This design was run with modified .lib files in place of the original ASAP7 PDK's. Gate delays, capacitances and power were changed (see the excerpt below), so these are not the results of the original ASAP7. The PDK's .lef, .gds and wire RC files are unchanged.

===== src/rtl/uart_tx_arbiter.sv =====
// uart_tx_arbiter: round-robin arbiter between two byte producers feeding a
// single 8N1 UART transmitter. Bit timing is taken from the BCLK oversampling
// tick (BAUDCLOCK ticks per bit).
// Optional feature: define UART_TX_PARITY_EN to insert an even parity bit
// between the data bits and the stop bit.
module uart_tx_arbiter #(
    parameter int BAUDCLOCK = 16,
    parameter int DATA_BITS = 8
) (
    input  logic                 CLK,
    input  logic                 RST_N,
    input  logic                 BCLK,
    input  logic                 REQ0,
    input  logic [DATA_BITS-1:0] DATA0,
    output logic                 ACK0,
    input  logic                 REQ1,
    input  logic [DATA_BITS-1:0] DATA1,
    output logic                 ACK1,
    output logic                 TX,
    output logic                 BUSY,
    output logic                 GRANT
);
    localparam int TW = (BAUDCLOCK > 1) ? $clog2(BAUDCLOCK) : 1;
    localparam int BW = (DATA_BITS > 1) ? $clog2(DATA_BITS) : 1;
    localparam logic [TW-1:0] TLAST = TW'(BAUDCLOCK - 1);
    localparam logic [BW-1:0] BLAST = BW'(DATA_BITS - 1);

`ifdef UART_TX_PARITY_EN
    typedef enum logic [2:0] {IDLE, START, DATA, PARITY, STOP} state_t;
`else
    typedef enum logic [1:0] {IDLE, START, DATA, STOP} state_t;
`endif

    state_t               state, state_nx;
    logic [TW-1:0]        tcnt, tcnt_nx;
    logic [BW-1:0]        bidx, bidx_nx;
    logic [DATA_BITS-1:0] shreg, shreg_nx;
    logic                 last, last_nx;
    logic                 tx_nx, busy_nx, ack0_nx, ack1_nx, grant_nx;
`ifdef UART_TX_PARITY_EN
    logic                 par, par_nx;
`endif

    logic bit_end;
    logic win0, win1;

    // A bit ends on the final BCLK tick of its BAUDCLOCK-tick window.
    assign bit_end = BCLK && (tcnt == TLAST);

    // Single request wins outright; a tie goes to the producer that did not win last.
    assign win0 = REQ0 && (!REQ1 || last);
    assign win1 = REQ1 && (!REQ0 || !last);

    // Next-state, datapath and registered-output precomputation.
    always_comb begin
        state_nx = state;
        tcnt_nx  = tcnt;
        bidx_nx  = bidx;
        shreg_nx = shreg;
        last_nx  = last;
        grant_nx = GRANT;
        ack0_nx  = 1'b0;
        ack1_nx  = 1'b0;
`ifdef UART_TX_PARITY_EN
        par_nx   = par;
`endif

        // Ticks only matter while a frame is in flight; IDLE ignores them.
        if (state != IDLE && BCLK)
            tcnt_nx = bit_end ? '0 : tcnt + TW'(1);

        case (state)
            IDLE: begin
                if (win0) begin
                    shreg_nx = DATA0;
                    ack0_nx  = 1'b1;
                    grant_nx = 1'b0;
                    last_nx  = 1'b0;
                    tcnt_nx  = '0;
                    state_nx = START;
`ifdef UART_TX_PARITY_EN
                    par_nx   = ^DATA0;
`endif
                end else if (win1) begin
                    shreg_nx = DATA1;
                    ack1_nx  = 1'b1;
                    grant_nx = 1'b1;
                    last_nx  = 1'b1;
                    tcnt_nx  = '0;
                    state_nx = START;
`ifdef UART_TX_PARITY_EN
                    par_nx   = ^DATA1;
`endif
                end
            end
            START: begin
                if (bit_end) begin
                    state_nx = DATA;
                    bidx_nx  = '0;
                end
            end
            DATA: begin
                if (bit_end) begin
                    shreg_nx = shreg >> 1;
                    if (bidx == BLAST)
`ifdef UART_TX_PARITY_EN
                        state_nx = PARITY;
`else
                        state_nx = STOP;
`endif
                    else
                        bidx_nx = bidx + BW'(1);
                end
            end
`ifdef UART_TX_PARITY_EN
            PARITY: begin
                if (bit_end) state_nx = STOP;
            end
`endif
            STOP: begin
                if (bit_end) state_nx = IDLE;
            end
            default: state_nx = IDLE;
        endcase

        // Line level is a function of the state being entered, so TX is registered.
        tx_nx = 1'b1;
        case (state_nx)
            START:   tx_nx = 1'b0;
            DATA:    tx_nx = shreg_nx[0];
`ifdef UART_TX_PARITY_EN
            PARITY:  tx_nx = par_nx;
`endif
            default: tx_nx = 1'b1;
        endcase
        busy_nx = (state_nx != IDLE);
    end

    // State and output registers; reset drops any partial frame.
    always_ff @(posedge CLK or negedge RST_N) begin
        if (!RST_N) begin
            state <= IDLE;
            tcnt  <= '0;
            bidx  <= '0;
            shreg <= '0;
            last  <= 1'b1;
            TX    <= 1'b1;
            BUSY  <= 1'b0;
            ACK0  <= 1'b0;
            ACK1  <= 1'b0;
            GRANT <= 1'b0;
`ifdef UART_TX_PARITY_EN
            par   <= 1'b0;
`endif
        end else begin
            state <= state_nx;
            tcnt  <= tcnt_nx;
            bidx  <= bidx_nx;
            shreg <= shreg_nx;
            last  <= last_nx;
            TX    <= tx_nx;
            BUSY  <= busy_nx;
            ACK0  <= ack0_nx;
            ACK1  <= ack1_nx;
            GRANT <= grant_nx;
`ifdef UART_TX_PARITY_EN
            par   <= par_nx;
`endif
        end
    end

endmodule


===== config.mk =====
export PLATFORM = asap7
export DESIGN_NAME = uart_tx_arbiter
export DESIGN_NICKNAME = d
export VERILOG_FILES = /design/src/rtl/uart_tx_arbiter.sv
export SDC_FILE = /design/constraint.sdc
export NUM_CORES = 1
export LEC_CHECK = 0
export BUFFER_PORTS_ARGS = -buffer_cell BUFx2_ASAP7_75t_R
export CAP_MARGIN = 20
export CORE_MARGIN = 1
export CORE_UTILIZATION = 47
export CORNER = TC
export DETAILED_ROUTE_END_ITERATION = 16
export GPL_ROUTABILITY_DRIVEN = 0
export HOLD_SLACK_MARGIN = 6.0
export PLACE_DENSITY = 0.75
export SLEW_MARGIN = 40
export SYNTH_ARGS = -nofsm -noshare
export SYNTH_HDL_FRONTEND = slang
export SYNTH_SLANG_ARGS = --single-unit
export TC_NLDM_LIB_FILES = /design/modified/asap7sc7p5t_AO_RVT_TT_nldm_211120.lib /design/modified/asap7sc7p5t_INVBUF_RVT_TT_nldm_220122.lib /design/modified/asap7sc7p5t_OA_RVT_TT_nldm_211120.lib /design/modified/asap7sc7p5t_SIMPLE_RVT_TT_nldm_211120.lib /design/modified/asap7sc7p5t_SEQ_RVT_TT_nldm_220123.lib

===== constraint.sdc =====
# times in ps, capacitances in fF
create_clock -name CLK -period 754 [get_ports CLK]
set_input_delay 226.2 -clock CLK [delete_from_list [all_inputs] [get_ports CLK]]
set_output_delay 226.2 -clock CLK [all_outputs]
set_load 3 [all_outputs]

===== asap7_excerpts/config.mk =====
# Excerpt of asap7/config.mk
# The design's config.mk overrides what is set with ?=.
export DONT_USE_CELLS          = *x1p*_ASAP7* *xp*_ASAP7*
export DONT_USE_CELLS          += SDF* ICG*
export MIN_ROUTING_LAYER       ?= M2
export MIN_CLK_ROUTING_LAYER   ?= M4
export MAX_ROUTING_LAYER       ?= M7

===== asap7_excerpts/tech.lef =====
# Excerpt of asap7/lef/asap7_tech_1x_201209.lef
LAYER M1
  TYPE ROUTING ;
  DIRECTION VERTICAL ;
  PITCH 0.036 ;
  WIDTH 0.018 ;
END M1
LAYER M2
  TYPE ROUTING ;
  DIRECTION HORIZONTAL ;
  WIDTH 0.018 ;
  PITCH 0.045 0.036 ;
END M2
LAYER M3
  TYPE ROUTING ;
  DIRECTION VERTICAL ;
  PITCH 0.036 ;
  WIDTH 0.018 ;
END M3
LAYER M4
  TYPE ROUTING ;
  DIRECTION HORIZONTAL ;
  PITCH 0.048 ;
  WIDTH 0.024 ;
END M4
LAYER M5
  TYPE ROUTING ;
  DIRECTION VERTICAL ;
  PITCH 0.048 ;
  WIDTH 0.024 ;
END M5
LAYER M6
  TYPE ROUTING ;
  DIRECTION HORIZONTAL ;
  PITCH 0.064 ;
  WIDTH 0.032 ;
END M6
LAYER M7
  TYPE ROUTING ;
  DIRECTION VERTICAL ;
  PITCH 0.064 ;
  WIDTH 0.032 ;
  TYPE ROUTING ;
  DIRECTION VERTICAL ;
END M7
# Excerpt of asap7/lef/asap7sc7p5t_28_R_1x_220121a.lef
SITE asap7sc7p5t
  CLASS CORE ;
  SIZE 0.054 BY 0.270 ;
END asap7sc7p5t

===== asap7_excerpts/setRC.tcl =====
# Excerpt of asap7/setRC.tcl
# Resistance in kohm and capacitance in fF, per um of wire. Final timing uses extracted values instead.
set_layer_rc -layer M2 -resistance 4.62311E-02 -capacitance 1.84542E-01
set_layer_rc -layer M3 -resistance 3.63251E-02 -capacitance 1.53955E-01
set_layer_rc -layer M4 -resistance 2.03083E-02 -capacitance 1.89434E-01
set_layer_rc -layer M5 -resistance 1.93005E-02 -capacitance 1.71593E-01
set_layer_rc -layer M6 -resistance 1.18619E-02 -capacitance 1.76146E-01
set_layer_rc -layer M7 -resistance 1.25311E-02 -capacitance 1.47030E-01
set_wire_rc -signal -resistance 3.23151E-02 -capacitance 1.73323E-01
set_wire_rc -clock -resistance 5.13971E-02 -capacitance 1.44549E-01

===== asap7_excerpts/modified/cells.lib =====
/* modified .lib: these are not the original PDK's values */
/* An excerpt, not the whole library; the values are the modified ones that the flow read. It holds,
   for a selection of cell families, the type with the most instances after synthesis (run 1). It
   also covers part of the worst setup path after synthesis (run 1). Some of that path's arcs have
   their delay table, with only the index points near the path's slews and loads. Of an arc's
   conditions, only those that set its delay on the path are kept. The other tables are samples, cut
   to their first index points. Units and nominal conditions, the same in each file, are given once.
   Other cells, attributes and tables are omitted. */
/* /design/modified/asap7sc7p5t_AO_RVT_TT_nldm_211120.lib (modified) */
library (asap7sc7p5t_AO_RVT_TT_nldm_211120) {
  delay_model : table_lookup;
  capacitive_load_unit (1,ff);
  leakage_power_unit : "1pW";
  time_unit : "1ps";
  voltage_unit : "1V";
  nom_voltage : 0.7;
  lu_table_template (delay_template_7x7_x1) {
    variable_1 : input_net_transition;
    variable_2 : total_output_net_capacitance;
  }
  power_lut_template (power_template_7x7_x1) {
    variable_1 : input_transition_time;
    variable_2 : total_output_net_capacitance;
  }
  cell (AO21x1_ASAP7_75t_R) {
    area : 0.08748;
    leakage_power () {
      value : 48.5332;
    }
    pin (Y) {
      direction : output;
      function : "(A1 * A2) + (B)";
      timing () {
        related_pin : "A1";
        timing_sense : positive_unate;
        timing_type : combinational;
        cell_rise (delay_template_7x7_x1) {
          index_1 ("5, 10");
          index_2 ("0.72, 1.44, 2.88");
          values ( \
            "18.6796, 22.346, 29.0081", \
            "19.9208, 23.5854, 30.2414" \
          );
        }
      }
      internal_power () {
        related_pin : "B";
        when : "(!A1 * !A2)";
        rise_power (power_template_7x7_x1) {
          index_1 ("5, 10");
          index_2 ("0.72, 1.44, 2.88");
          values ( \
            "0.068729, 0.0714857, 0.0737426", \
            "0.0659002, 0.0685012, 0.070841" \
          );
        }
      }
    }
    pin (A1) {
      direction : input;
      capacitance : 0.561585;
      rise_capacitance : 0.561585;
      fall_capacitance : 0.552954;
    }
    pin (A2) {
      direction : input;
      capacitance : 0.57572;
      rise_capacitance : 0.57572;
      fall_capacitance : 0.575306;
    }
    pin (B) {
      direction : input;
      capacitance : 0.576444;
      rise_capacitance : 0.570155;
      fall_capacitance : 0.576444;
    }
  }
}
/* /design/modified/asap7sc7p5t_INVBUF_RVT_TT_nldm_220122.lib (modified) */
library (asap7sc7p5t_INVBUF_RVT_TT_nldm_211120) {
  lu_table_template (delay_template_7x7_x1) {
    variable_1 : input_net_transition;
    variable_2 : total_output_net_capacitance;
  }
  cell (BUFx3_ASAP7_75t_R) {
    area : 0.08748;
    leakage_power () {
      value : 110.503;
    }
    pin (Y) {
      direction : output;
      function : "A";
      timing () {
        related_pin : "A";
        timing_sense : positive_unate;
        timing_type : combinational;
        cell_rise (delay_template_7x7_x1) {
          index_1 ("5, 10, 20");
          index_2 ("1.44, 2.88, 5.76");
          values ( \
            "15.0292, 17.3881, 21.525", \
            "16.7658, 19.113, 23.2474", \
            "19.9913, 22.3152, 26.4218" \
          );
        }
      }
    }
    pin (A) {
      direction : input;
      capacitance : 0.604406;
      rise_capacitance : 0.604406;
      fall_capacitance : 0.604383;
    }
  }
  cell (INVx1_ASAP7_75t_R) {
    area : 0.04374;
    leakage_power () {
      value : 22.5099;
    }
    pin (Y) {
      direction : output;
      function : "!A";
      timing () {
        related_pin : "A";
        timing_sense : negative_unate;
        timing_type : combinational;
        cell_fall (delay_template_7x7_x1) {
          index_1 ("5, 10");
          index_2 ("1.44, 2.88, 5.76");
          values ( \
            "10.8311, 16.8707, 28.9266", \
            "13.1059, 19.1395, 31.1525" \
          );
        }
      }
    }
    pin (A) {
      direction : input;
      capacitance : 0.446348;
      rise_capacitance : 0.446348;
      fall_capacitance : 0.446146;
    }
  }
}
/* /design/modified/asap7sc7p5t_OA_RVT_TT_nldm_211120.lib (modified) */
library (asap7sc7p5t_OA_RVT_TT_nldm_211120) {
  lu_table_template (delay_template_7x7_x1) {
    variable_1 : input_net_transition;
    variable_2 : total_output_net_capacitance;
  }
  cell (OA211x2_ASAP7_75t_R) {
    area : 0.11664;
    leakage_power () {
      value : 71.3007;
    }
    pin (Y) {
      direction : output;
      function : "(A1 * B * C) + (A2 * B * C)";
      timing () {
        related_pin : "C";
        timing_sense : positive_unate;
        timing_type : combinational;
        when : "(A1 * A2 * B)";
        cell_fall (delay_template_7x7_x1) {
          index_1 ("5, 10, 20");
          index_2 ("1.44, 2.88");
          values ( \
            "39.2261, 43.5243", \
            "40.9668, 45.29", \
            "44.6302, 48.9488" \
          );
        }
      }
    }
    pin (A1) {
      direction : input;
      capacitance : 0.492973;
      rise_capacitance : 0.487954;
      fall_capacitance : 0.492973;
    }
    pin (A2) {
      direction : input;
      capacitance : 0.522077;
      rise_capacitance : 0.521818;
      fall_capacitance : 0.522077;
    }
    pin (B) {
      direction : input;
      capacitance : 0.39775;
      rise_capacitance : 0.39775;
      fall_capacitance : 0.391424;
    }
    pin (C) {
      direction : input;
      capacitance : 0.408499;
      rise_capacitance : 0.408499;
      fall_capacitance : 0.399815;
    }
  }
}
/* /design/modified/asap7sc7p5t_SIMPLE_RVT_TT_nldm_211120.lib (modified) */
library (asap7sc7p5t_SIMPLE_RVT_TT_nldm_211120) {
  lu_table_template (delay_template_7x7_x1) {
    variable_1 : input_net_transition;
    variable_2 : total_output_net_capacitance;
  }
  power_lut_template (power_template_7x7_x1) {
    variable_1 : input_transition_time;
    variable_2 : total_output_net_capacitance;
  }
  cell (AND3x1_ASAP7_75t_R) {
    area : 0.08748;
    leakage_power () {
      value : 58.4408;
    }
    pin (Y) {
      direction : output;
      function : "(A * B * C)";
      timing () {
        related_pin : "A";
        timing_sense : positive_unate;
        timing_type : combinational;
        cell_rise (delay_template_7x7_x1) {
          index_1 ("5, 10");
          index_2 ("0.72, 1.44");
          values ( \
            "32.4167, 38.0147", \
            "34.3345, 40.0025" \
          );
        }
      }
    }
    pin (A) {
      direction : input;
      capacitance : 0.448214;
      rise_capacitance : 0.447718;
      fall_capacitance : 0.448214;
    }
    pin (B) {
      direction : input;
      capacitance : 0.420291;
      rise_capacitance : 0.420291;
      fall_capacitance : 0.411237;
    }
    pin (C) {
      direction : input;
      capacitance : 0.41974;
      rise_capacitance : 0.41974;
      fall_capacitance : 0.409851;
    }
  }
  cell (NAND2x1_ASAP7_75t_R) {
    area : 0.08748;
    leakage_power () {
      value : 44.7054;
    }
    pin (Y) {
      direction : output;
      function : "(!A) + (!B)";
      timing () {
        related_pin : "A";
        timing_sense : negative_unate;
        timing_type : combinational;
        cell_rise (delay_template_7x7_x1) {
          index_1 ("10, 20");
          index_2 ("0.72, 1.44");
          values ( \
            "14.2691, 17.8817", \
            "18.5858, 22.1303" \
          );
        }
      }
      internal_power () {
        related_pin : "B";
        rise_power (power_template_7x7_x1) {
          index_1 ("5, 10, 20");
          index_2 ("0.72, 1.44");
          values ( \
            "0.188078, 0.19556", \
            "0.180679, 0.186541", \
            "0.173359, 0.177819" \
          );
        }
      }
    }
    pin (A) {
      direction : input;
      capacitance : 0.960478;
      rise_capacitance : 0.960478;
      fall_capacitance : 0.925352;
    }
    pin (B) {
      direction : input;
      capacitance : 0.960621;
      rise_capacitance : 0.959178;
      fall_capacitance : 0.960621;
    }
  }
  cell (NOR2x1_ASAP7_75t_R) {
    area : 0.08748;
    leakage_power () {
      value : 61.5471;
    }
    pin (Y) {
      direction : output;
      function : "(!A * !B)";
      timing () {
        related_pin : "A";
        timing_sense : negative_unate;
        timing_type : combinational;
        cell_rise (delay_template_7x7_x1) {
          index_1 ("5, 10, 20");
          index_2 ("0.72, 1.44, 2.88");
          values ( \
            "7.69181, 10.017, 14.5977", \
            "8.93795, 11.2815, 15.886", \
            "10.9165, 13.5242, 18.1535" \
          );
        }
      }
    }
    pin (A) {
      direction : input;
      capacitance : 1.01137;
      rise_capacitance : 0.97338;
      fall_capacitance : 1.01137;
    }
    pin (B) {
      direction : input;
      capacitance : 1.02735;
      rise_capacitance : 1.02735;
      fall_capacitance : 1.02486;
    }
  }
  cell (OR3x1_ASAP7_75t_R) {
    area : 0.08748;
    leakage_power () {
      value : 44.4539;
    }
    pin (Y) {
      direction : output;
      function : "(A) + (B) + (C)";
    }
    pin (A) {
      direction : input;
      capacitance : 0.579679;
      rise_capacitance : 0.579679;
      fall_capacitance : 0.577624;
    }
    pin (B) {
      direction : input;
      capacitance : 0.542001;
      rise_capacitance : 0.530908;
      fall_capacitance : 0.542001;
    }
    pin (C) {
      direction : input;
      capacitance : 0.542281;
      rise_capacitance : 0.530154;
      fall_capacitance : 0.542281;
    }
  }
  cell (OR3x2_ASAP7_75t_R) {
    area : 0.10206;
    pin (Y) {
      direction : output;
      function : "(A) + (B) + (C)";
      timing () {
        related_pin : "A";
        timing_sense : positive_unate;
        timing_type : combinational;
        cell_fall (delay_template_7x7_x1) {
          index_1 ("20, 40, 80");
          index_2 ("2.88, 5.76");
          values ( \
            "56.7024, 65.9796", \
            "65.2408, 74.5004", \
            "79.4307, 88.9482" \
          );
        }
      }
    }
    pin (A) {
      direction : input;
      capacitance : 0.579631;
      rise_capacitance : 0.579631;
      fall_capacitance : 0.578903;
    }
    pin (B) {
      direction : input;
      capacitance : 0.54009;
      rise_capacitance : 0.528946;
      fall_capacitance : 0.54009;
    }
    pin (C) {
      direction : input;
      capacitance : 0.568861;
      rise_capacitance : 0.557517;
      fall_capacitance : 0.568861;
    }
  }
  cell (OR4x1_ASAP7_75t_R) {
    area : 0.10206;
    pin (Y) {
      direction : output;
      function : "(A) + (B) + (C) + (D)";
      timing () {
        related_pin : "B";
        timing_sense : positive_unate;
        timing_type : combinational;
        cell_fall (delay_template_7x7_x1) {
          index_1 ("10, 20, 40");
          index_2 ("0.72, 1.44");
          values ( \
            "49.4973, 55.2076", \
            "52.5508, 58.2459", \
            "59.0477, 64.7235" \
          );
        }
      }
    }
    pin (A) {
      direction : input;
      capacitance : 0.584252;
      rise_capacitance : 0.584252;
      fall_capacitance : 0.580648;
    }
    pin (B) {
      direction : input;
      capacitance : 0.540818;
      rise_capacitance : 0.530253;
      fall_capacitance : 0.540818;
    }
    pin (C) {
      direction : input;
      capacitance : 0.536821;
      rise_capacitance : 0.526288;
      fall_capacitance : 0.536821;
    }
    pin (D) {
      direction : input;
      capacitance : 0.555887;
      rise_capacitance : 0.543696;
      fall_capacitance : 0.555887;
    }
  }
  cell (TIEHIx1_ASAP7_75t_R) {
    area : 0.04374;
    leakage_power () {
      value : 0.47349;
    }
    pin (H) {
      direction : output;
      function : "1";
    }
  }
  cell (XNOR2x2_ASAP7_75t_R) {
    area : 0.16038;
    leakage_power () {
      value : 146.653;
    }
    pin (Y) {
      direction : output;
      function : "(A * B) + (!A * !B)";
      timing () {
        related_pin : "A";
        timing_sense : positive_unate;
        timing_type : combinational;
        when : "B";
        cell_rise (delay_template_7x7_x1) {
          index_1 ("5, 10");
          index_2 ("1.44, 2.88");
          values ( \
            "22.791, 26.6373", \
            "23.9926, 27.8385" \
          );
        }
      }
    }
    pin (A) {
      direction : input;
      capacitance : 0.933749;
      rise_capacitance : 0.929657;
      fall_capacitance : 0.933749;
    }
    pin (B) {
      direction : input;
      capacitance : 0.902734;
      rise_capacitance : 0.902734;
      fall_capacitance : 0.802339;
    }
  }
}
/* /design/modified/asap7sc7p5t_SEQ_RVT_TT_nldm_220123.lib (modified) */
library (asap7sc7p5t_SEQ_RVT_TT_nldm_220123) {
  lu_table_template (delay_template_7x7) {
    variable_1 : input_net_transition;
    variable_2 : total_output_net_capacitance;
  }
  power_lut_template (passive_power_template_7x1) {
    variable_1 : input_transition_time;
  }
  cell (DFFASRHQNx1_ASAP7_75t_R) {
    area : 0.37908;
    leakage_power () {
      value : 164.476;
    }
    pin (QN) {
      direction : output;
      function : "IQN";
      timing () {
        related_pin : "CLK";
        timing_sense : non_unate;
        timing_type : rising_edge;
        cell_rise (delay_template_7x7) {
          index_1 ("5, 10");
          index_2 ("0.72, 1.44, 2.88");
          values ( \
            "74.8776, 82.45, 94.9023", \
            "77.3956, 84.9656, 97.4264" \
          );
        }
      }
    }
    pin (CLK) {
      direction : input;
      capacitance : 0.374948;
      rise_capacitance : 0.374948;
      fall_capacitance : 0.373488;
      internal_power () {
        when : "(!D * !RESETN * !SETN * !QN)";
        rise_power (passive_power_template_7x1) {
          index_1 ("5, 10");
          values ( \
            "0.261674, 0.258826" \
          );
        }
      }
    }
    pin (D) {
      direction : input;
      capacitance : 0.45496;
      rise_capacitance : 0.45496;
      fall_capacitance : 0.452592;
    }
    pin (RESETN) {
      direction : input;
      capacitance : 0.59923;
      rise_capacitance : 0.59923;
      fall_capacitance : 0.597232;
    }
    pin (SETN) {
      direction : input;
      capacitance : 0.874355;
      rise_capacitance : 0.872564;
      fall_capacitance : 0.874355;
    }
    ff (IQN,IQNN) {
      clear : "!SETN";
      clocked_on : "CLK";
      next_state : "!D";
      preset : "!RESETN";
    }
  }
}

Results with the modified .lib:
## Cells and area after synthesis (run 1), for the excerpt's cell types

Instances and area:

| library cell | number | total area (sq um) |
|---|---|---|
| DFFASRHQNx1 | 23 | 8.719 |
| INVx1 | 21 | 0.919 |
| AO21x1 | 12 | 1.050 |
| NAND2x1 | 12 | 1.050 |
| OA211x2 | 5 | 0.583 |
| NOR2x1 | 5 | 0.437 |
| OR3x1 | 4 | 0.350 |
| OR3x2 | 2 | 0.204 |
| AND3x1 | 2 | 0.175 |
| BUFx3 | 2 | 0.175 |
| XNOR2x2 | 1 | 0.160 |
| OR4x1 | 1 | 0.102 |
| TIEHIx1 | 1 | 0.044 |
| types not in the excerpt (15) | 27 | 3.499 |
| total | 118 | 17.467 |

## Worst setup path after synthesis (run 1), arc by arc

OpenSTA, ideal clock, no wires.

- Kind: input to register
- Input arrival: 226.2 ps

Arc by arc:

| library cell | arc | edge in and out | input transition (ps) | load capacitance (fF) | cell delay (ps) | output arrival (ps) |
|---|---|---|---|---|---|---|
| INVx1 | A to Y | rise to fall | 0.0 | 3.45 | 17.0 | 243.2 |
| OR3x2 | A to Y | fall to fall | 31.6 | 4.73 | 67.6 | 310.8 |
| OR4x1 | B to Y | fall to fall | 37.2 | 0.40 | 55.6 | 366.4 |
| OA211x2 | C to Y | fall to fall | 17.9 | 1.92 | 45.3 | 411.7 |
| NAND2x1 | A to Y | fall to rise | 18.3 | 0.45 | 16.5 | 428.3 |

- Arrival: 428.3 ps
- Required time: 718.3 ps
- Slack: 290.1 ps

Results with the modified .lib:
==> qor.csv, run 1 <==
stage,metric,value,unit
outcome,result of the run,finished clean,
critical_path,startpoint type of the worst setup path,primary input,
finish,area overhead of the layout relative to synthesis,23.1,%
timing,number of setup violations in the final report,0,
finish,area of all placed cells without fillers,21.5,um2
grt,most congested layer reported by global routing,M3,
floorplan,Chip Height,8.10,um
detailed_routing,per-cell via count in the routed design,6.06,
yosys,number of warnings issued by yosys,1,
yosys,largest cells by area after synthesis,"DFFASRHQNx1, AO222x2, AO21x1, NAND2x1, INVx1",
grt,GR Util M3,0.121,
detailed_routing,via count,1266,
clock_tree,Post-CTS Hold Fix Bufs,0,
grt,total global-route track usage,0.0600,
yosys,part of the Yosys area used for sequential elements,0.499,
finish,ratio of cells with drive above 1 in the final layout,0.333,
detailed_routing,count of routing violations after the opening detailed-route iteration,36,
clock_tree,Clock Root Buffer,BUFx2,
timing,relative slew slack,0.669,
floorplan,Core Region,35.9,um2
floorplan,die span in x,8.10,um
floorplan,Placement Rows,22,
place,cell area after placement,21.1,um2
grt,M2 usage in global routing,0.120,
timing,crit share post-route,0.584,
finish,number of nets in the layout,187,
floorplan,total I/O pin count,26,
power_and_ir_drop,cell leakage power,0.00673,uW
clock_tree,number of clock sinks,23,
flow_run,number of violations of the max-capacitance limit,0,
grt,global-route track usage on M4,0.0212,
clock_tree,maximum number of buffers from clock root to sink,2,
yosys,number of storage elements in the synthesis netlist,23,
clock_tree,clock latency reported for the late side of the worst-skew pair,46,ps
power_and_ir_drop,largest vdd supply drop,1560,uV
timing,timing-limited maximum frequency,2.27,GHz
finish,diode count,0,
finish,Layout fillers,189,
detailed_routing,post-detailed-routing wire length,303,um
timing,actual transition at the worst max-transition pin,106,ps
yosys,Post-Synthesis Mean Instance Area,0.148,um2
grt,largest net degree at the start of global routing,24,
critical_path,critical-path maximum fanout,10,
clock_tree,CTS H-tree lvls,1,
floorplan,effective utilization at floorplan,0.486,
timing,number of pins exceeding their max-slew limit in the final report,0,
worst_hold_path,type of the tightest min-delay check,register to register,
timing,setup_tns,0,ps
place,DP HPWL,236,um
yosys,Post-Synthesis Cell Area,17.5,um2
clock_tree,Clock Pin Slew Worst Setup and Hold Paths,34,ps
power_and_ir_drop,power density cells,6400,nW/um2
critical_path,CP Data Required Time,797,ps
finish,number of cells in the finished layout apart from fillers,209,
grt,wire length of the first global-routing pass,511,um
floorplan,die outline area,65.5,um2
detailed_routing,DRC violation count after routing,0,
timing,worst setup skew after layout,3.88,ps
timing,shortest period the worst path allows,440,ps
critical_path,endpoint type of the worst setup path,register,
critical_path,type of the worst setup path,primary input to register,
timing,"Worst Setup Slack, final",314,ps
grt,vias in the first global route,1199,
clock_tree,CTS tree,done,
yosys,library cell with the largest summed area after synthesis,DFFASRHQNx1,
yosys,cell count after synthesis,118,
clock_tree,post-CTS setup-driven buffer insertion count,0,
place,Post-Place Setup Slack,260,ps
yosys,number of library cell types mapped by synthesis,28,
place,placed cell count,205,
clock_tree,quantity of gates resized following cts,0,
detailed_routing,post-detailed-route wirelength per cell,1.45,um
grt,total overflow reported by the global router,0,
detailed_routing,number of iterations in the first detailed-routing pass,3,
timing,RSZ-0062 raised after global routing,false,
critical_path,endpoint arrival time on the critical path,483,ps
clock_tree,TritonCTS buffer count,3,
place,IO Port Bufs,25,
detailed_routing,count of nets left with antenna violations after detail routing,0,
timing,endpoints failing hold,0,
yosys,portion of synthesized cell area occupied by the leading cell type,0.499,
## Yosys cell counts
cell type,number
INVx1,21
AND3x1,2
BUFx3,2
AOI21x1,2
OAI21x1,1
OR2x4,1
OA22x2,2
OA211x2,5
AO22x1,1
OR3x1,4
OR5x1,1
TIEHIx1,1
AO32x1,1
AND2x2,1
AO21x2,1
AO222x2,7
XNOR2x2,1
NAND2x1,12
DFFASRHQNx1,23
BUFx6f,1
OA21x2,4
BUFx2,1
OR3x2,2
NOR3x1,1
OR4x1,1
NOR2x1,5
OR2x2,2
AO21x1,12
## per-stage QoR
step / hold slack (ps) / power (uW) / util
finish: 91.9 / 138 / 0.599
global route: 96.0 / 143 / 0.599
CTS: 92.1 / 138 / 0.599
detailed placement: 94.7 / 125 / 0.588
global placement: 93.8 / 124 / 0.588
floorplan: 91.2 / 117 / -
## where the power goes
group	internal [uW]	switching (uW)	total, uW	leakage (uW)
clock network	4.10	9.71	13.8	0.000221
logic	25.9	31.2	57.1	0.00423
registers	54.9	11.8	66.7	0.00228
## registers in the layout, summed over array words and instances, names as in the netlist
register / flops
TX: 1
state: 2
ACK0: 1
BUSY: 1
GRANT: 1
last: 1
shreg: 8
bidx: 3
tcnt: 4
ACK1: 1
## logic make-up after synthesis
kind of cell           Yosys count  synth area share
other                            1           0.00250
buffers and inverters           25            0.0751
XOR/XNOR                         1           0.00918
AO/OA/AOI/OAI                   36             0.244
flip-flops                      23             0.499
AND/OR/NAND/NOR                 32             0.170
## worst paths after layout
path / slack [ps] / start / to / depth (start not counted)
max: 314 / BCLK / shreg[6] / 6
min: 92 / shreg[5] / shreg[5] / 2
max reg2reg: 345 / tcnt[0] / shreg[6] / 5
min reg2reg: 92 / shreg[5] / shreg[5] / 2
max in group asynchronous: 524 / RST_N / last / 1
min in group asynchronous: 165 / RST_N / tcnt[2] / 1
## routing by layer
layer | vias to the layer above | wire length, um
M4 | 24 | 27
M5 | 0 | 23
M6 | 0 | 0
M2 | 688 | 101
M1 | 479 | -
M7 | - | 0
M3 | 75 | 150
## worst max-delay path: stages
cell	delay, ps
BUFx2	13
INVx1	22
OR3x2	72
AO21x1	59
AO222x2	63
AO21x1	25
## cell type report
cell class,count,area (um2),share of cell area
Tap cell,44,1.28,0.0597
Tie cell,23,1.01,0.0468
Inverter,21,0.919,0.0427
Clock buffer,4,0.365,0.0169
Multi-Input combinational cell,69,7.39,0.344
Sequential cell,23,8.72,0.405
Timing Repair Buffer,25,1.82,0.0847
## cell usage in the layout, fill, tap and decap left out, drive strengths merged
cell type / n
TIEHI: 23
OR3: 6
AO222: 7
BUF: 29
OA21: 4
OR4: 1
AO22: 1
NOR3: 1
AOI21: 2
AO32: 1
AND2: 1
XNOR2: 1
OAI21: 1
INV: 21
DFFASRHQN: 23
NAND2: 12
OA211: 5
NOR2: 5
OA22: 2
OR5: 1
AO21: 13
AND3: 2
OR2: 3
Power figures use the tool's default switching activity.
==> inputs of run 2 (changes only) <==
--- a/config.mk
+++ b/config.mk
@@ -13,7 +13,7 @@
 export DETAILED_ROUTE_END_ITERATION = 16
 export GPL_ROUTABILITY_DRIVEN = 0
 export HOLD_SLACK_MARGIN = 6.0
-export PLACE_DENSITY = 0.75
+export PLACE_DENSITY = 0.77
 export SLEW_MARGIN = 40
 export SYNTH_ARGS = -nofsm -noshare
 export SYNTH_HDL_FRONTEND = slang
==> constraint.sdc (replaced) <==
# times in ps, capacitances in fF
create_clock -name CLK -period 370 [get_ports CLK]
set_input_delay 111 -clock CLK [delete_from_list [all_inputs] [get_ports CLK]]
set_output_delay 111 -clock CLK [all_outputs]
set_load 3 [all_outputs]
Results with the modified .lib:
==> run 2 against run 1 <==
Against the previous run:
- total power up 110%
- critical path type is now register to register
- combinational power rose by 140%
- die area unchanged
- sequential power up 96%
==> qor.csv, run 2 (synthesis results as in run 1) <==
stage,metric,value,unit,change
timing,"Worst Setup Slack, final",8.78,ps,-305 ps
finish,ratio of cells with drive above 1 in the final layout,0.381,,+0.0473
critical_path,startpoint type of the worst setup path,register,,
timing,timing-limited maximum frequency,2.77,GHz,
power_and_ir_drop,power density cells,13100,nW/um2,+100%
detailed_routing,count of nets left with antenna violations after detail routing,0,,unchanged
critical_path,type of the worst setup path,register to register,,
timing,endpoints failing hold,0,,unchanged
finish,number of nets in the layout,198,,+5.9%
floorplan,die span in x,8.10,um,unchanged
finish,registers with the highest flip-flop counts,"shreg (8), tcnt (4), bidx (3)",,
critical_path,R2R Setup Slk,9,ps,-336 ps
floorplan,Core Region,35.9,um2,unchanged
power_and_ir_drop,power share of the sequential group,0.444,,-0.041
timing,shortest period the worst path allows,361,ps,
clock_tree,clock latency reported for the late side of the worst-skew pair,46,ps,about the same
clock_tree,Clock Root Buffer,BUFx2,,
grt,vias in the first global route,1293,,+7.8%
timing,actual transition at the worst max-transition pin,89.0,ps,-16.8 ps
critical_path,endpoint type of the worst setup path,register,,
critical_path,CP Data Required Time,394,ps,-403 ps
power_and_ir_drop,Psw,113,uW,+110%
flow_run,number of violations of the max-capacitance limit,0,,unchanged
detailed_routing,number of iterations in the first detailed-routing pass,2,,-1
finish,most used cells in the layout excluding fill and tap cells,"BUFx2, DFFASRHQNx1, TIEHIx1",,
timing,relative slew slack,0.722,,+0.0526
grt,largest net degree at the start of global routing,24,,unchanged
clock_tree,Clock Pin Slew Worst Setup and Hold Paths,34,ps,about the same
power_and_ir_drop,total power consumption of the routed design,294,uW,+110%
power_and_ir_drop,largest vdd supply drop,2990,uV,+92%
finish,top register by number of flip-flops,shreg,,
grt,wire length of the first global-routing pass,554,um,+8.4%
finish,max reg flops,8,,unchanged
power_and_ir_drop,internal power contribution,181,uW,+110%
finish,Final Core Density,0.626,,+0.0272
power_and_ir_drop,cell leakage power,0.00753,uW,+12%
timing,RSZ-0062 raised after global routing,false,,
grt,total global-route track usage,0.0648,,+0.00489
finish,most common library cell in the layout ignoring fill and taps,BUFx2,,
timing,number of setup violations in the final report,0,,unchanged
critical_path,number of cells on the worst reg-to-reg path,5,,unchanged
detailed_routing,per-cell via count in the routed design,6.09,,+0.55%
timing,setup_tns,0,ps,unchanged
clock_tree,number of clock sinks,23,,unchanged
critical_path,endpoint arrival time on the critical path,385,ps,-98 ps
clock_tree,maximum number of buffers from clock root to sink,2,,unchanged
place,DP HPWL,258,um,+9.4%
place,Post-Place Setup Slack,7.88,ps,-252 ps
place,cell area after placement,22.0,um2,+4.1%
floorplan,total I/O pin count,26,,unchanged
detailed_routing,M2 Wirelength,107,um,+5.9%
detailed_routing,via count,1340,,+5.8%
detailed_routing,post-detailed-route wirelength per cell,1.49,um,+2.8%
detailed_routing,DRC violation count after routing,0,,unchanged
timing,worst setup skew after layout,4.06,ps,+0.183 ps
worst_hold_path,type of the tightest min-delay check,primary input to asynchronous set/reset pin,,
clock_tree,CTS tree,done,,
grt,total overflow reported by the global router,0,,unchanged
detailed_routing,post-detailed-routing wire length,328,um,+8.3%
finish,area of all placed cells without fillers,22.5,um2,+4.5%
floorplan,Placement Rows,22,,unchanged
critical_path,critical-path maximum fanout,7,,-3
floorplan,Chip Height,8.10,um,unchanged
detailed_routing,count of routing violations after the opening detailed-route iteration,18,,-50%
finish,area overhead of the layout relative to synthesis,28.7,%,
power_and_ir_drop,clock network fraction of total power,0.095,,-0.005
floorplan,effective utilization at floorplan,0.486,,unchanged
clock_tree,TritonCTS buffer count,3,,unchanged
power_and_ir_drop,Net Sw Frac,0.384,,+0.000873
place,IO Port Bufs,25,,unchanged
power_and_ir_drop,proportion of power drawn by combinational gates,0.461,,+0.046
floorplan,die outline area,65.5,um2,unchanged
detailed_routing,length of routed M3 wiring,164,um,+9.3%
timing,number of pins exceeding their max-slew limit in the final report,0,,unchanged
clock_tree,CTS H-tree lvls,1,,unchanged
finish,diode count,0,,unchanged
detailed_routing,routed wl M4,30,um,+11%
timing,crit share post-route,0.976,,
outcome,result of the run,finished clean,,
-- run 2: what timing repair did --
item                       in CTS  in global routing
hold buffers                    0                  0
resized for setup               0                  1
setup buffers                   0                  1
setup endpoints to repair       0                  7
-- run 2: final timing paths --
check / endpoint / startpoint
min in group CLK: shreg[5] / shreg[5]
max reg2reg: BUSY / tcnt[0]
min reg2reg: shreg[5] / shreg[5]
max: BUSY / tcnt[0]
max in group asynchronous: last / RST_N
min: tcnt[1] / RST_N
-- run 2: layout make-up --
class | instances | area (um2)
well taps | 44 | 1.28
repair buffers | 36 | 2.78
multi-input cells | 69 | 7.41
clock buffers | 4 | 0.365
flip-flops and latches | 23 | 8.72
fillers | 186 | 13.4
inverters | 21 | 0.919
tie cells | 23 | 1.01
-- run 2: routing by layer --
metal	track usage	part of all wire	vias to the layer above
M7	0	0	-
M6	0	0	0
M5	0.0334	0.076	0
M4	0.0175	0.091	24
M3	0.134	0.50	84
M2	0.133	0.33	731
M1	-	-	501
-- run 2: power groups by stage --
stage / Combinational, uW / Sequential [uW] / Clock (uW)
2_1_floorplan: 106 / 132 / 0
3_3_place_gp: 130 / 133 / 0
3_5_place_dp: 133 / 133 / 0
4_1_cts: 133 / 131 / 28.4
5_1_grt: 143 / 133 / 30.0
6_report: 136 / 131 / 28.0
-- run 2: worst max-delay path: stages (launching register included) --
cell and delay (ps):
DFFASRHQNx1 98, OR3x2 59, OR3x2 65, OR4x1 59, OA211x2 44, NAND2x1 14
-- run 2: per-stage QoR --
stage,cells,hold slack [ps]
2_1_floorplan,140,72.1
3_3_place_gp,215,93.2
3_5_place_dp,215,95.5
4_1_cts,219,50.3
5_1_grt,220,49.5
6_report,220,49.5
==> inputs of run 3 (changes only) <==
--- a/config.mk
+++ b/config.mk
@@ -14,6 +14,7 @@
 export GPL_ROUTABILITY_DRIVEN = 0
 export HOLD_SLACK_MARGIN = 6.0
 export PLACE_DENSITY = 0.77
+export RECOVER_POWER = 100
 export SLEW_MARGIN = 40
 export SYNTH_ARGS = -nofsm -noshare
 export SYNTH_HDL_FRONTEND = slang
Results with the modified .lib:
==> run 3 against run 2 <==
Against the previous run:
- critical path depth did not move
- sequential power hardly changed
- flip-flop and latch count stayed put
- via count stayed put
- highest routed layer unchanged
- final area is 0.13% lower
- fmax up 0.22%
- setup slack improved by 0.81 ps
- count of clock-buffer cells in the layout unchanged
- utilization fell by 0.081 points
==> qor.csv, run 3 (synthesis results as in run 1) <==
stage,metric,value,unit,change
timing,shortest period the worst path allows,360,ps,-0.810 ps
place,IO Port Bufs,25,,unchanged
power_and_ir_drop,cell leakage power,0.00747,uW,-0.81%
floorplan,total I/O pin count,26,,unchanged
detailed_routing,per-cell via count in the routed design,6.09,,unchanged
grt,vias in the first global route,1293,,unchanged
detailed_routing,number of iterations in the first detailed-routing pass,2,,unchanged
critical_path,type of the worst setup path,register to register,,
grt,largest net degree at the start of global routing,24,,unchanged
finish,top register by number of flip-flops,shreg,,
finish,area used by sequential logic in the layout,8.72,um2,unchanged
floorplan,Placement Rows,22,,unchanged
timing,crit share post-route,0.974,,-0.00219
detailed_routing,via count,1340,,unchanged
detailed_routing,DRC violation count after routing,0,,unchanged
grt,total global-route track usage,0.0648,,unchanged
finish,max reg flops,8,,unchanged
finish,area overhead of the layout relative to synthesis,28.5,%,
flow_run,number of violations of the max-capacitance limit,0,,unchanged
finish,ratio of cells with drive above 1 in the final layout,0.381,,unchanged
finish,Layout fillers,186,,unchanged
power_and_ir_drop,largest vdd supply drop,2990,uV,-0.14%
clock_tree,TritonCTS buffer count,3,,unchanged
finish,registers with the highest flip-flop counts,"shreg (8), tcnt (4), bidx (3)",,
critical_path,startpoint type of the worst setup path,register,,
clock_tree,CTS H-tree lvls,1,,unchanged
critical_path,Worst path slowest cell,DFFASRHQNx1,,
clock_tree,CTS tree,done,,
grt,wire length of the first global-routing pass,554,um,unchanged
critical_path,Worst path max stage delay,98,ps,about the same
detailed_routing,post-detailed-routing wire length,328,um,unchanged
floorplan,effective utilization at floorplan,0.486,,unchanged
clock_tree,Clock Pin Slew Worst Setup and Hold Paths,34,ps,about the same
critical_path,endpoint type of the worst setup path,register,,
timing,number of setup violations in the final report,0,,unchanged
clock_tree,Clock Root Buffer,BUFx2,,
finish,diode count,0,,unchanged
outcome,result of the run,finished clean,,
finish,Multi-input gate area,7.41,um2,unchanged
timing,worst hold slack across all endpoints,49.5,ps,+0.0100 ps
detailed_routing,post-detailed-route wirelength per cell,1.49,um,unchanged
floorplan,Core Region,35.9,um2,unchanged
finish,most common library cell in the layout ignoring fill and taps,BUFx2,,
critical_path,endpoint arrival time on the critical path,384,ps,about the same
floorplan,die span in x,8.10,um,unchanged
worst_hold_path,type of the tightest min-delay check,primary input to asynchronous set/reset pin,,
critical_path,critical path's most frequent cell,OR3x2,,
timing,relative slew slack,0.722,,unchanged
clock_tree,clock latency reported for the late side of the worst-skew pair,46,ps,about the same
timing,setup_tns,0,ps,unchanged
finish,most used cells in the layout excluding fill and tap cells,"BUFx2, DFFASRHQNx1, TIEHIx1",,
timing,actual transition at the worst max-transition pin,89.0,ps,unchanged
clock_tree,number of clock sinks,23,,unchanged
clock_tree,maximum number of buffers from clock root to sink,2,,unchanged
floorplan,die outline area,65.5,um2,unchanged
place,DP HPWL,258,um,unchanged
clock_tree,Post-CTS Hold Fix Bufs,0,,unchanged
floorplan,Chip Height,8.10,um,unchanged
timing,worst setup skew after layout,4.16,ps,+0.103 ps
timing,timing-limited maximum frequency,2.77,GHz,+0.22%
critical_path,critical-path maximum fanout,7,,unchanged
detailed_routing,count of routing violations after the opening detailed-route iteration,18,,unchanged
timing,number of pins exceeding their max-slew limit in the final report,0,,unchanged
timing,endpoints failing hold,0,,unchanged
timing,RSZ-0062 raised after global routing,false,,
critical_path,R2R Setup Slk,10,ps,about the same
power_and_ir_drop,power density cells,13100,nW/um2,about the same
finish,number of nets in the layout,198,,unchanged
grt,total overflow reported by the global router,0,,unchanged
critical_path,CP Data Required Time,394,ps,about the same
critical_path,ordered cell list for the critical path,OR3x2 > OR3x2 > OR4x1 > OA211x2 > NAND2x1,,
detailed_routing,count of nets left with antenna violations after detail routing,0,,unchanged
place,placed cell count,215,,unchanged
finish,number of cells in the finished layout apart from fillers,220,,unchanged
[run 3: cell count changes in the layout (fill, tap and decap cells not counted)]
| cell | before | now |
|---|---|---|
| BUFx2 | 28 | 30 |
| BUFx3 | 11 | 9 |
[run 3: report_power, final]
| part | internal, uW | leakage [uW] | total, uW | switching, uW |
|---|---|---|---|---|
| Combinational | 60.6 | 0.00497 | 135 | 74.6 |
| Clock | 8.35 | 0.000221 | 27.9 | 19.6 |
| Sequential | 112 | 0.00228 | 131 | 18.9 |
[run 3: final timing paths]
kind,cells past startpoint,start,endpoint
worst max-delay path,5,tcnt[0],BUSY
worst max register to register,5,tcnt[0],BUSY
worst min-delay path,1,RST_N,tcnt[1]
max in group asynchronous,1,RST_N,last
min in group CLK,2,shreg[5],shreg[5]
worst min register to register,2,shreg[5],shreg[5]
[run 3: critical path, delay by kind of cell, from the launching register on]
kind | cells | cell delay (ps)
and+or+nand+nor | 4 | 196
DFF | 1 | 98
AOI/OAI and AO/OA | 1 | 44
[run 3: repair_timing]
action / in CTS / in global routing
resized for setup: 0 / 1
setup buffers: 0 / 1
hold endpoints to repair: 0 / 0
endpoints found under the setup margin: 0 / 7
[run 3: metal layers]
metal  wire, um  GRT usage
M5           25     0.0334
M3          164      0.134
M2          107      0.133
M6            0          0
M7            0          0
M4           30     0.0175
[run 3: layout make-up]
type | instances | share of cell area
Multi-Input combinational cell | 69 | 0.330
Tap cell | 44 | 0.0571
Clock buffer | 4 | 0.0162
Tie cell | 23 | 0.0448
Sequential cell | 23 | 0.388
Timing Repair Buffer | 36 | 0.123
Inverter | 21 | 0.0409
[run 3: through the flow]
step	setup slack (ps)	util	cell area (um2)	power, uW
3_3_place_gp	12.6	0.613	22.0	262
2_1_floorplan	-3.93	-	18.4	238
4_1_cts	3.57	0.623	22.4	293
3_5_place_dp	7.88	0.613	22.0	266
6_report	9.59	0.625	22.5	294
5_1_grt	1.20	0.625	22.5	306
